--- src/rtl/gate_pkg.sv ---
// Shared types for the serial gate blocks: gate opcodes and the deserializer FSM states.
package gate_pkg;

    typedef enum logic [1:0] {
        GATE_AND  = 2'b00,
        GATE_OR   = 2'b01,
        GATE_XOR  = 2'b10,
        GATE_NAND = 2'b11
    } gate_op_e;

    typedef enum logic [1:0] {
        IDLE  = 2'd0,
        SHIFT = 2'd1,
        DONE  = 2'd2
    } deser_state_e;

endpackage

--- src/rtl/serial_gate8_deser_if.sv ---
// Control, serial-input and parallel-output handshake bundle of serial_gate8_deser.
interface serial_gate8_deser_if #(
    parameter int WIDTH = 8
);
    logic             start;
    logic [1:0]       op;
    logic             bit_valid;
    logic             bit_a;
    logic             bit_b;
    logic             bit_ready;
    logic             out_valid;
    logic             out_ready;
    logic [WIDTH-1:0] out_data;
    logic             busy;

    // The producer/consumer side drives the stream and the output ready.
    modport master (
        output start, op, bit_valid, bit_a, bit_b, out_ready,
        input  bit_ready, out_valid, out_data, busy
    );

    modport slave (
        input  start, op, bit_valid, bit_a, bit_b, out_ready,
        output bit_ready, out_valid, out_data, busy
    );
endinterface

--- src/rtl/gate_sel_cell.sv ---
// Combinational 1-bit two-input gate with a 2-bit operation select.
module gate_sel_cell
    import gate_pkg::*;
(
    input  gate_op_e op,
    input  logic     a,
    input  logic     b,
    output logic     y
);

    always_comb begin
        // NOTE: y gets a default before the case so no path leaves it unassigned (no latch).
        y = 1'b0;
        case (op)
            GATE_AND:  y = a & b;
            GATE_OR:   y = a | b;
            GATE_XOR:  y = a ^ b;
            GATE_NAND: y = ~(a & b);
            default:   y = 1'b0;
        endcase
    end

endmodule

--- src/rtl/serial_gate8_deser.sv ---
// Bit-serial gate: applies a latched 2-input gate to LSB-first bit pairs and
// assembles the results into a WIDTH-bit word behind a valid/ready handshake.
module serial_gate8_deser
    import gate_pkg::*;
#(
    parameter int WIDTH = 8
) (
    input logic                 clk,
    input logic                 rst_n,
    serial_gate8_deser_if.slave bus
);

    localparam int CW = $clog2(WIDTH);

    deser_state_e     state;
    gate_op_e         op_q;
    logic [CW-1:0]    cnt;
    logic [WIDTH-1:0] sr;
    logic [WIDTH-1:0] data_q;
    logic             res;

    gate_sel_cell u_gate (
        .op (op_q),
        .a  (bus.bit_a),
        .b  (bus.bit_b),
        .y  (res)
    );

    // NOTE: all state updates use non-blocking assignments so every register samples pre-edge values.
    always_ff @(posedge clk or negedge rst_n) begin
        if (!rst_n) begin
            state  <= IDLE;
            op_q   <= GATE_AND;
            cnt    <= '0;
            sr     <= '0;
            data_q <= '0;
        end else begin
            case (state)
                IDLE: begin
                    if (bus.start) begin
                        op_q  <= gate_op_e'(bus.op);
                        cnt   <= '0;
                        sr    <= '0;
                        state <= SHIFT;
                    end
                end
                SHIFT: begin
                    if (bus.bit_valid) begin
                        // Result enters at the MSB so the first bit lands at bit 0 after WIDTH accepts.
                        sr  <= {res, sr[WIDTH-1:1]};
                        cnt <= cnt + CW'(1);
                        if (cnt == CW'(WIDTH - 1)) begin
                            data_q <= {res, sr[WIDTH-1:1]};
                            state  <= DONE;
                        end
                    end
                end
                DONE: begin
                    if (bus.out_ready) state <= IDLE;
                end
                default: state <= IDLE;
            endcase
        end
    end

    assign bus.bit_ready = (state == SHIFT);
    assign bus.out_valid = (state == DONE);
    assign bus.busy      = (state != IDLE);
    assign bus.out_data  = data_q;

endmodule

--- src/flat_wrapper.sv ---
// flat-port wrapper written by rule: the top's interface ports become plain ports
module serial_gate8_deser_flat import gate_pkg::*;
#(
    parameter int WIDTH = 8
)
  (clk, rst_n, bus_start, bus_op, bus_bit_valid, bus_bit_a, bus_bit_b, bus_out_ready, bus_bit_ready, bus_out_valid, bus_out_data, bus_busy);
  serial_gate8_deser_if #(.WIDTH(WIDTH)) bus_i ();
  input logic clk;
  input logic rst_n;
  input wire logic [$bits(bus_i.start)-1:0] bus_start;
  input wire logic [$bits(bus_i.op)-1:0] bus_op;
  input wire logic [$bits(bus_i.bit_valid)-1:0] bus_bit_valid;
  input wire logic [$bits(bus_i.bit_a)-1:0] bus_bit_a;
  input wire logic [$bits(bus_i.bit_b)-1:0] bus_bit_b;
  input wire logic [$bits(bus_i.out_ready)-1:0] bus_out_ready;
  output wire logic [$bits(bus_i.bit_ready)-1:0] bus_bit_ready;
  output wire logic [$bits(bus_i.out_valid)-1:0] bus_out_valid;
  output wire logic [$bits(bus_i.out_data)-1:0] bus_out_data;
  output wire logic [$bits(bus_i.busy)-1:0] bus_busy;
  assign bus_i.start = bus_start;
  assign bus_i.op = bus_op;
  assign bus_i.bit_valid = bus_bit_valid;
  assign bus_i.bit_a = bus_bit_a;
  assign bus_i.bit_b = bus_bit_b;
  assign bus_i.out_ready = bus_out_ready;
  assign bus_bit_ready = bus_i.bit_ready;
  assign bus_out_valid = bus_i.out_valid;
  assign bus_out_data = bus_i.out_data;
  assign bus_busy = bus_i.busy;
  serial_gate8_deser #(.WIDTH(WIDTH)) u_core (.clk(clk), .rst_n(rst_n), .bus(bus_i));
endmodule
--- config.mk ---
export PLATFORM = asap7
export DESIGN_NAME = serial_gate8_deser_flat
export DESIGN_NICKNAME = d
export VERILOG_FILES = /design/src/rtl/gate_pkg.sv /design/src/rtl/serial_gate8_deser_if.sv /design/src/rtl/gate_sel_cell.sv /design/src/rtl/serial_gate8_deser.sv /design/src/flat_wrapper.sv
export SDC_FILE = /design/constraint.sdc
export NUM_CORES = 1
export LEC_CHECK = 0
export ABC_AREA = 1
export BUFFER_PORTS_ARGS = -buffer_cell BUFx4_ASAP7_75t_R
export CORE_MARGIN = 1
export CORE_UTILIZATION = 60
export CORNER = WC
export DETAILED_ROUTE_END_ITERATION = 6
export HOLD_SLACK_MARGIN = 5.0
export PLACE_DENSITY = 0.83
export SETUP_SLACK_MARGIN = 15.0
export SLEW_MARGIN = 10
export SYNTH_ARGS = -nofsm -noshare
export SYNTH_HDL_FRONTEND = slang
export SYNTH_SLANG_ARGS = --single-unit
--- constraint.sdc ---
# times in ps, capacitances in fF
create_clock -name clk -period 510 [get_ports clk]
set_clock_uncertainty 5 [all_clocks]
set_input_delay 25.5 -clock clk [delete_from_list [all_inputs] [get_ports clk]]
set_output_delay 25.5 -clock clk [all_outputs]
set_load 1 [all_outputs]
Word-level counts from Yosys, hierarchy flattened
Index checks and enable logic that the tools add are counted.
{"block": "classes", "bitwise_logic": 4, "n_reduce_logical": 8, "add_sub_neg": 1, "eq_ne": 10, "mux": 12}
{"cell": "$mux 8", "n": 2}
{"cell": "$pmux 8 s2", "n": 1}
{"cell": "$mux 2", "n": 4}
{"cell": "$eq 2x2->1 const B", "n": 3}
{"cell": "$mux 3", "n": 2}
{"cell": "$ne 2x2->1 const B", "n": 3}
{"cell": "$pmux 2 s3", "n": 1}
{"cell": "$pmux 3 s2", "n": 1}
{"cell": "$reduce_and 3->1", "n": 2}
{"cell": "$eq 2x1->1 const B", "n": 2}
{"cell": "$logic_not 2->1", "n": 2}
{"cell": "$pmux 1 s4", "n": 1}
{"cell": "$reduce_and 4->1", "n": 1}
{"cell": "$reduce_bool 2->1", "n": 2}
{"cell": "$add 3x1->3 const B", "n": 1}
{"cell": "$eq 3x3->1 const B", "n": 1}
{"cell": "$ne 2x1->1 const B", "n": 1}
{"cell": "$reduce_and 2->1", "n": 1}
{"cell": "$and 1x1->1", "n": 1}
{"cell": "$not 1->1", "n": 1}
{"cell": "$or 1x1->1", "n": 1}
{"cell": "$xor 1x1->1", "n": 1}
{"block": "word_totals", "out_inout_bits": 11, "reg_bits": 23, "inputBits": 9, "wordCells": 40}

Longest topological paths before layout
Gate-level depths: netlist (run 1).
{"block": "depth", "word_depth": 5, "mapped_depth": 7, "depth_no_buf": 6}

Modules after synthesis
Synthesis (run 1) repeated with hierarchy kept, for this count alone.
{"block": "unflattened", "hier_cells": 112, "area_unflattened_um2": 17.467}
{"mod": "serial_gate8_deser", "instances": 1, "seq_area_each_um2": 8.340, "cells_each": 108, "area_each_um2": 16.971}
{"mod": "gate_sel_cell", "instances": 1, "seq_area_each_um2": 0.000, "cells_each": 4, "area_each_um2": 0.496}

Worst setup path after synthesis (run 1)
OpenSTA, ideal clock, no wires.
{"block": "synth_path", "path_kind": "register to register", "from": "reg u_core.state[1]", "to": "reg u_core.data_q[2] (netlist: u_core.bus.out_data[2])", "path_stages_with_launch": 7, "path_buffers": 1, "path_slack_ps": 165.4, "synth_period_minus_slack_ps": 344.6, "arrival_time_ps": 300.5, "setup_time_ps": 39.1, "required_ps": 465.9, "path_cell_list": "DFFASRHQNx1 > INVx3 > NOR2x2 > NAND2x2 > BUFx6f > OAI21x1 > OAI21x1"}
{"block": "synth_via", "elab_chain_cells": 2}
{"item": "from (decl)", "line_no": "serial_gate8_deser.sv:15", "source": "deser_state_e state;"}
{"item": "from (signal assigned)", "line_no": "serial_gate8_deser.sv:32", "source": "state <= IDLE;"}
{"item": "from (signal assigned)", "line_no": "serial_gate8_deser.sv:44", "source": "state <= SHIFT;"}
{"item": "from (signal assigned)", "line_no": "serial_gate8_deser.sv:54", "source": "state <= DONE;"}
{"item": "$eq 2x1->1"}
{"item": "named net bus_bit_ready", "line_no": "flat_wrapper.sv:16", "source": "output wire logic [$bits(bus_i.bit_ready)-1:0] bus_bit_ready;"}
{"item": "$reduce_and 3->1 (no line)"}
{"item": "to (signal assigned)", "line_no": "serial_gate8_deser.sv:53", "source": "data_q <= {res, sr[WIDTH-1:1]};"}
{"item": "to (decl)", "line_no": "serial_gate8_deser.sv:19", "source": "logic [WIDTH-1:0] data_q;"}
The timed path passes the listed nets, and every way through them passes these cells.
A chain may end at the register's enable or synchronous reset.

Final worst setup path (run 1)
{"block": "layout_path", "from": "reg u_core.state[1]", "to": "reg u_core.sr[1]"}
{"block": "layout_via", "elab_chain_cells": 3, "word_cells_on_any_way": 7, "classes_between": "eq/ne (3); mux (1); reduce/logical (3)"}
{"item": "$eq 2x1->1 or $logic_not 2->1 (tied branches)", "line_no": "serial_gate8_deser.sv:38", "source": "case (state)"}
{"item": "$ne 2x2->1 (no line) or $reduce_bool 2->1 (tied branches)"}
{"item": "$reduce_and 3->1 (no line)"}
{"item": "to (signal assigned)", "line_no": "serial_gate8_deser.sv:50", "source": "sr <= {res, sr[WIDTH-1:1]};"}
{"item": "to (decl)", "line_no": "serial_gate8_deser.sv:18", "source": "logic [WIDTH-1:0] sr;"}
Several ways; a longest one is shown, not always the timed one.

==> key figures, run 1 <==
Run status
  – Status: finished, final reports clean

Synthesis
  – Synth top area share: 48.4%
  – Syn avg cell area: between 0.15 and 0.2 um^2
  – Area leader, netlist: DFFASRHQNx1
  – Area contributors post-synth: DFFASRHQNx1 48%, OAI21x1 17%, NAND3x1 4.7%
  – Mapped Cells: approximately 110
  – Netlist Area Pre-Place: 17.2 um^2
  – YS warnings: 1
  – Sequential element share of the synthesized area: 48.4%
  – Flops & latches, synth: 22
  – Synth cell types: 18

Critical path
  – CP delay by family, top: simple AND/OR/NAND/NOR gates
  – Crit path launch type: flip-flop
  – CP Max Fanout: 13
  – Crit. Startpoint: u_core.state[1]$_DFFE_PN0P_
  – Reg2reg path depth: 5
  – Bufs and invs on worst path: 1
  – CP Class: flip-flop to flip-flop
  – Crit path cell chain: INVx3 > NOR2x2 > NAND2x2 > NAND2x2 > OAI22x1
  – Crit. End Element: flip-flop
  – CP required: 546 ps
  – Reg-to-reg slack, setup: 84 ps
  – Arrival time worst endpoint: 462 ps
  – CP Capture Point: u_core.sr[1]$_DFFE_PN0P_
  – CP max stage delay: 140 ps
  – Reg2reg end: u_core.sr[1]$_DFFE_PN0P_
  – Cell repeated most along the worst path: NAND2x2
  – Reg2reg start: u_core.state[1]$_DFFE_PN0P_
  – CP max-delay cell: DFFASRHQNx1
  – Crit path depth: 5

Power
  – PwrDens: 6530 nW/um^2
  – Sw frac: 44.8%
  – P_leak: 220 nW
  – Sw power: 0.0636 mW
  – Flop pwr share: 42.1%
  – VDD IR max: 4.14 mV
  – P_int: 0.0780 mW
  – Clock power share: around 13%
  – Total power: 0.142 mW
  – Comb power frac: 45.0%

Clock tree
  – Clk sinks: 22
  – Clk slew on worst S/H paths: 61 ps
  – Total CTS buffers: 3
  – H-tree depth: 1
  – Clock Latency Late Sink: between 70 and 80 ps
  – Hold buffer count at cts: 6
  – Post-CTS Repair Setup Buffers: 0
  – Clock Path Buffers: 2
  – CTS-repair resized insts: 0
  – Root Buffer Master: BUFx2
  – CTS tree: built

Routing
  – DRC errors left: 0
  – Post-route ant nets: 0
  – DR iter-0 viols: 39
  – Detailed Route WL: approximately 280 um
  – Vias: 1122
  – Via-per-instance ratio: 5.64
  – WL/cell: 1.43 um
  – Total iterations of the first detailed-routing run: 3

Floorplan
  – Total core area: 27.1 um^2
  – Die ar.: 54.2 um^2
  – Die height: 7.36 um
  – # IOs: 20
  – Die X: 7.36 um
  – Row count: 19
  – Initial Utilization: approximately 63%

Cells and area
  – Final net count: 171
  – Antenna cell count: 0
  – Share of layout cells above drive strength 1: 27.3%
  – Area delta synth->final: 26.0%
  – Non-Filler Instances: 199

STA
  – Fin crit period: 426 ps
  – Final period utilization: 83.6%
  – Worst Setup Slack, final: 83.6 ps
  – Worst-Margin Slew: around 150 ps
  – Fin. Hold Viols: 0
  – Slew HR: 53.6%
  – Final setup violation count: 0
  – FMAX: ~2300 MHz
  – Slew Limit Fails: 0
  – Setup TNS: 0 ps
  – RSZ-0062 raised after global routing: no

Global route
  – Global-route wire length before repair: 478 um
  – Global route total overflow: 0
  – Gr usage total: 7.23%
  – Largest net degree at the start of global routing: 23
  – Vias in the first global route: about 1.1k

Placement
  – Detailed placement HPWL: approximately 220 um
  – Dpl ws: 96.0 ps
  – GP Congestion: 0.499
  – IO Port Bufs: 19
  – # placed instances: between 150 and 200

Hold path
  – Worst Hold Class: input pin to flip-flop

Job
  – Max cap viols: 0
## metrics by stage
stage | cell area, um^2 | hold slack [ps] | util, %
5_1_grt | 21.7 | 5.97 | 80.0
4_1_cts | 21.6 | 5.16 | 79.7
2_1_floorplan | 18.2 | -7.75 | -
3_3_place_gp | 20.9 | 40.1 | 77.0
6_report | 21.7 | 5.75 | 80.0
3_5_place_dp | 20.9 | 40.8 | 77.0
## tightest hold or removal path: stages
cell     delay, ps
BUFx2           19
BUFx4           32
NAND2x1         14
OAI21x1         14
AOI21x1         13
## synthesized netlist by cell type
master / number
INVx1: 18
OA21x2: 2
OAI21x1: 25
INVx3: 4
NAND2x1: 8
NOR2x1: 5
NAND3x1: 5
NAND2x2: 3
AND2x2: 3
DFFASRHQNx1: 22
NOR2x2: 1
AOI21x1: 4
TIEHIx1: 1
AOI22x1: 1
OAI22x1: 2
BUFx6f: 2
XOR2x2: 1
OR4x1: 5
## cells by family after synthesis
family	count (synthesis)	share of synthesized area [%]
AOI/OAI and AO/OA	34	23.4
xor gates and xnor gates	1	0.931
buffers and inverters	24	7.95
DFF	22	48.4
other	1	0.254
and+or+nand+nor	30	19.1
## layout by cell type, fill, tap and decap left out
cell type and instances:
AND2x2 3, AOI21x1 4, AOI22x1 1, BUFx2 10, BUFx4 19, DFFASRHQNx1 22
INVx1 18, INVx3 5, NAND2x1 8, NAND2x2 3, NAND3x1 5, NOR2x1 5
NOR2x2 1, OA21x2 2, OAI21x1 25, OAI22x1 2, OR4x1 5, TIEHIx1 22
XOR2x2 1
## final cells by class
class	instances	area, um^2
sequential	22	8.34
multi-input combinational	65	7.48
fill	131	5.44
timing repair buffer	26	2.45
tap	38	1.11
inverter	22	1.08
tie	22	0.962
clock buffer	3	0.219
clock inverter	1	0.0729
## routing by layer
| metal | track usage [%] | routed length [um] |
|---|---|---|
| M7 | 0 | 0 |
| M6 | 0 | 0 |
| M5 | 3.13 | 11 |
| M4 | 2.33 | 23 |
| M3 | 15.4 | 152 |
| M2 | 14.5 | 98 |
## power by group through the flow
stage	Clock (mW)	Sequential, mW	Combinational [mW]
6_report	0.0183	0.0596	0.0638
5_1_grt	0.0193	0.0603	0.0673
4_1_cts	0.0184	0.0596	0.0640
3_5_place_dp	0	0.0605	0.0634
3_3_place_gp	0	0.0602	0.0622
2_1_floorplan	0	0.0559	0.0572
## sequential cells by signal, summed over array words and instances, names as in the netlist
signal               cells
u_core.state             2
u_core.cnt               3
u_core.op_q              2
u_core.bus.out_data      8
u_core.sr                7
## worst min-delay path by stage
stage,startpoint,to,slack (ps),cells after the start
6_report,bus_bit_a,u_core.bus.out_data[7]$_DFFE_PN0P_,6,5
5_1_grt,bus_bit_a,u_core.bus.out_data[7]$_DFFE_PN0P_,6,5
4_1_cts,bus_bit_a,u_core.bus.out_data[7]$_DFFE_PN0P_,5,5
3_5_place_dp,rst_n,u_core.bus.out_data[0]$_DFFE_PN0P_,41,1
3_3_place_gp,rst_n,u_core.bus.out_data[0]$_DFFE_PN0P_,40,1
2_1_floorplan,rst_n,u_core.bus.out_data[0]$_DFFE_PN0P_,-8,0
Note: power is estimated with default switching activity, not from simulation.
==> run 2, diff against run 1 <==
--- a/config.mk
+++ b/config.mk
@@ -8,11 +8,11 @@
 export ABC_AREA = 1
 export BUFFER_PORTS_ARGS = -buffer_cell BUFx4_ASAP7_75t_R
 export CORE_MARGIN = 1
-export CORE_UTILIZATION = 60
+export CORE_UTILIZATION = 51
 export CORNER = WC
 export DETAILED_ROUTE_END_ITERATION = 6
 export HOLD_SLACK_MARGIN = 5.0
-export PLACE_DENSITY = 0.83
+export PLACE_DENSITY = 0.75
 export SETUP_SLACK_MARGIN = 15.0
 export SLEW_MARGIN = 10
 export SYNTH_ARGS = -nofsm -noshare
==> constraint.sdc (replaced) <==
# times in ps, capacitances in fF
create_clock -name clk -period 350 [get_ports clk]
set_clock_uncertainty 5 [all_clocks]
set_input_delay 17.5 -clock clk [delete_from_list [all_inputs] [get_ports clk]]
set_output_delay 17.5 -clock clk [all_outputs]
set_load 1 [all_outputs]
==> run 2 against run 1 <==
Design area grew 6.0%. First-iteration DRC count shrank 92%. Register-to-register slack lost 59 ps. Total power grew 53%.
==> key figures, run 2 (synthesis gave the netlist of run 1 again) <==
STA
  – Setup TNS: 0 ps (unchanged)
  – Fin crit period: between 300 and 400 ps
  – RSZ-0062 raised after global routing: yes (was no)
  – Slew Limit Fails: 0 (unchanged)
  – Fin. Hold Viols: 0 (unchanged)
  – Worst Setup Slack, final: 23.5 ps (was 83.6 ps)
  – Final setup violation count: 0 (unchanged)
  – Worst-Margin Slew: 147 ps (was 149 ps)
  – Final period utilization: 93.3%
  – Slew HR: 54.0% (was 53.6%)
  – FMAX: slightly above 3000 MHz

Clock tree
  – Clock Path Buffers: 2 (unchanged)
  – Clk slew on worst S/H paths: 54 ps (was 61 ps)
  – H-tree depth: 1 (unchanged)
  – Total CTS buffers: 3 (unchanged)
  – Clock Latency Late Sink: 68 ps (was 73 ps)
  – CTS tree: built (unchanged)
  – Root Buffer Master: BUFx2 (unchanged)
  – Clk sinks: 22 (unchanged)

Hold path
  – Worst Hold Class: input pin to asynchronous set/reset pin (was input pin to flip-flop)

Routing
  – Vias: 1160 (was 1122)
  – DR iter-0 viols: 3 (was 39)
  – WL/cell: 1.32 um (was 1.43 um)
  – Total iterations of the first detailed-routing run: 3 (unchanged)
  – Post-route ant nets: 0 (unchanged)
  – Via-per-instance ratio: 5.35 (was 5.64)
  – Detailed Route WL: 286 um (was 284 um)
  – DRC errors left: 0 (unchanged)

Cells and area
  – Max reg flops: 8 (unchanged)
  – Area delta synth->final: 33.5% (was 26.0%)
  – Final net count: 186 (was 171)
  – Most frequent cells in the layout: 25 x OAI21x1, 22 x DFFASRHQNx1, 22 x TIEHIx1, 20 x BUFx2, 19 x BUFx4 (was 25 x OAI21x1, 22 x DFFASRHQNx1, 22 x TIEHIx1, 19 x BUFx4, 18 x INVx1)
  – Antenna cell count: 0 (unchanged)
  – Share of layout cells above drive strength 1: 33.7% (was 27.3%)
  – Commonest non-fill, non-tap cell in the layout: OAI21x1 (unchanged)

Power
  – P_leak: 241 nW (was 220 nW)
  – PwrDens: 9410 nW/um^2 (was 6530 nW/um^2)
  – VDD IR max: 7.44 mV (was 4.14 mV)
  – Total power: 0.217 mW (was 0.142 mW)

Floorplan
  – Die ar.: 61.0 um^2 (was 54.2 um^2)
  – Row count: 21 (was 19)
  – Die height: 7.81 um (was 7.36 um)
  – Initial Utilization: 52.6% (was 63.5%)
  – # IOs: 20 (unchanged)
  – Total core area: 32.8 um^2 (was 27.1 um^2)
  – Die X: 7.81 um (was 7.36 um)

Critical path
  – CP required: 328 ps (was 546 ps)
  – Crit path launch type: flip-flop (unchanged)
  – Arrival time worst endpoint: 304 ps (was 462 ps)
  – Reg2reg start: u_core.state[0]$_DFFE_PN0P_ (was u_core.state[1]$_DFFE_PN0P_)
  – Crit. End Element: output port (was flip-flop)
  – CP Class: flip-flop to output port (was flip-flop to flip-flop)
  – Crit. Startpoint: u_core.state[0]$_DFFE_PN0P_ (was u_core.state[1]$_DFFE_PN0P_)
  – CP Max Fanout: 4 (was 13)

Global route
  – Gr usage total: 6.35% (was 7.23%)
  – Global-route wire length before repair: 495 um (was 478 um)
  – Vias in the first global route: 1156 (was 1098)
  – Largest net degree at the start of global routing: 23 (unchanged)
  – Global route total overflow: 0 (unchanged)

Job
  – Max cap viols: 0 (unchanged)

Placement
  – IO Port Bufs: 19 (unchanged)
  – Dpl ws: 4.50 ps (was 96.0 ps)
  – GP Congestion: 0.482 (was 0.499)
  – Detailed placement HPWL: 222 um (was 221 um)

Run status
  – Status: finished, final reports clean (unchanged)
[run 2: cell count changes in the layout (fill, tap and decap cells not counted)]
cell | previous run | this run
BUFx2 | 10 | 20
BUFx3 | 0 | 4
INVx3 | 5 | 3
BUFx6f | 0 | 1
INVx1 | 18 | 17
INVx2 | 0 | 1
INVx4 | 0 | 1
[run 2: metrics by stage]
step / cell area [um^2] / util [%] / hold slack [ps] / cells
global placement: 21.5 / 65.8 / 33.1 / 198
CTS: 22.5 / 68.8 / 5.01 / 211
detailed placement: 21.5 / 65.8 / 33.2 / 198
finish: 23.0 / 70.2 / 9.25 / 217
floorplan: 18.2 / - / -15.7 / 133
global route: 23.0 / 70.2 / 10.9 / 217
[run 2: cell type report]
| class | count | area, um^2 |
|---|---|---|
| tap | 42 | 1.22 |
| tie | 22 | 0.962 |
| clock buffer | 3 | 0.219 |
| inverter | 22 | 1.11 |
| sequential | 22 | 8.34 |
| fill | 168 | 9.75 |
| timing repair buffer | 41 | 3.67 |
| multi-input combinational | 65 | 7.48 |
[run 2: timing repair]
| item | CTS | global route |
|---|---|---|
| resized for setup | 0 | 3 |
| gates cloned | 0 | 1 |
| setup buffers | 2 | 3 |
| endpoints found under the hold margin | 28 | 2 |
| hold buffers | 8 | 2 |
| setup endpoints to repair | 12 | 8 |
[run 2: report_power, final]
group | switching [mW] | total [mW] | internal [mW] | leakage [nW]
Clock | 0.0163 | 0.0233 | 0.00697 | 2.83
Sequential | 0.0154 | 0.0820 | 0.0665 | 44.0
Combinational | 0.0611 | 0.111 | 0.0499 | 194
Total | 0.0929 | 0.217 | 0.123 | 241
[run 2: final timing paths]
kind | cells past startpoint | slack, ps | end
worst min register to register | 1 | 81 | u_core.bus.out_data[0]$_DFFE_PN0P_
max in group asynchronous | 3 | 291 | u_core.cnt[0]$_DFFE_PN0P_
worst max register to register | 6 | 24 | u_core.cnt[1]$_DFFE_PN0P_
min in group clk | 5 | 15 | u_core.state[1]$_DFFE_PN0P_
worst min-delay path | 3 | 9 | u_core.bus.out_data[2]$_DFFE_PN0P_
worst max-delay path | 4 | 23 | bus_busy
[run 2: worst max-delay path: stages (launching register included)]
cell and delay [ps]:
DFFASRHQNx1 104, BUFx3 43, AND2x2 38, INVx1 16, BUFx4 34
[run 2: layer usage]
layer	routed length, um	global-route usage [%]	vias up
M1	-	-	467
M2	104	13.6	638
M3	149	13.2	39
M4	18	2.29	16
M5	14	2.16	0
M6	0	0	0
M7	0	0	-
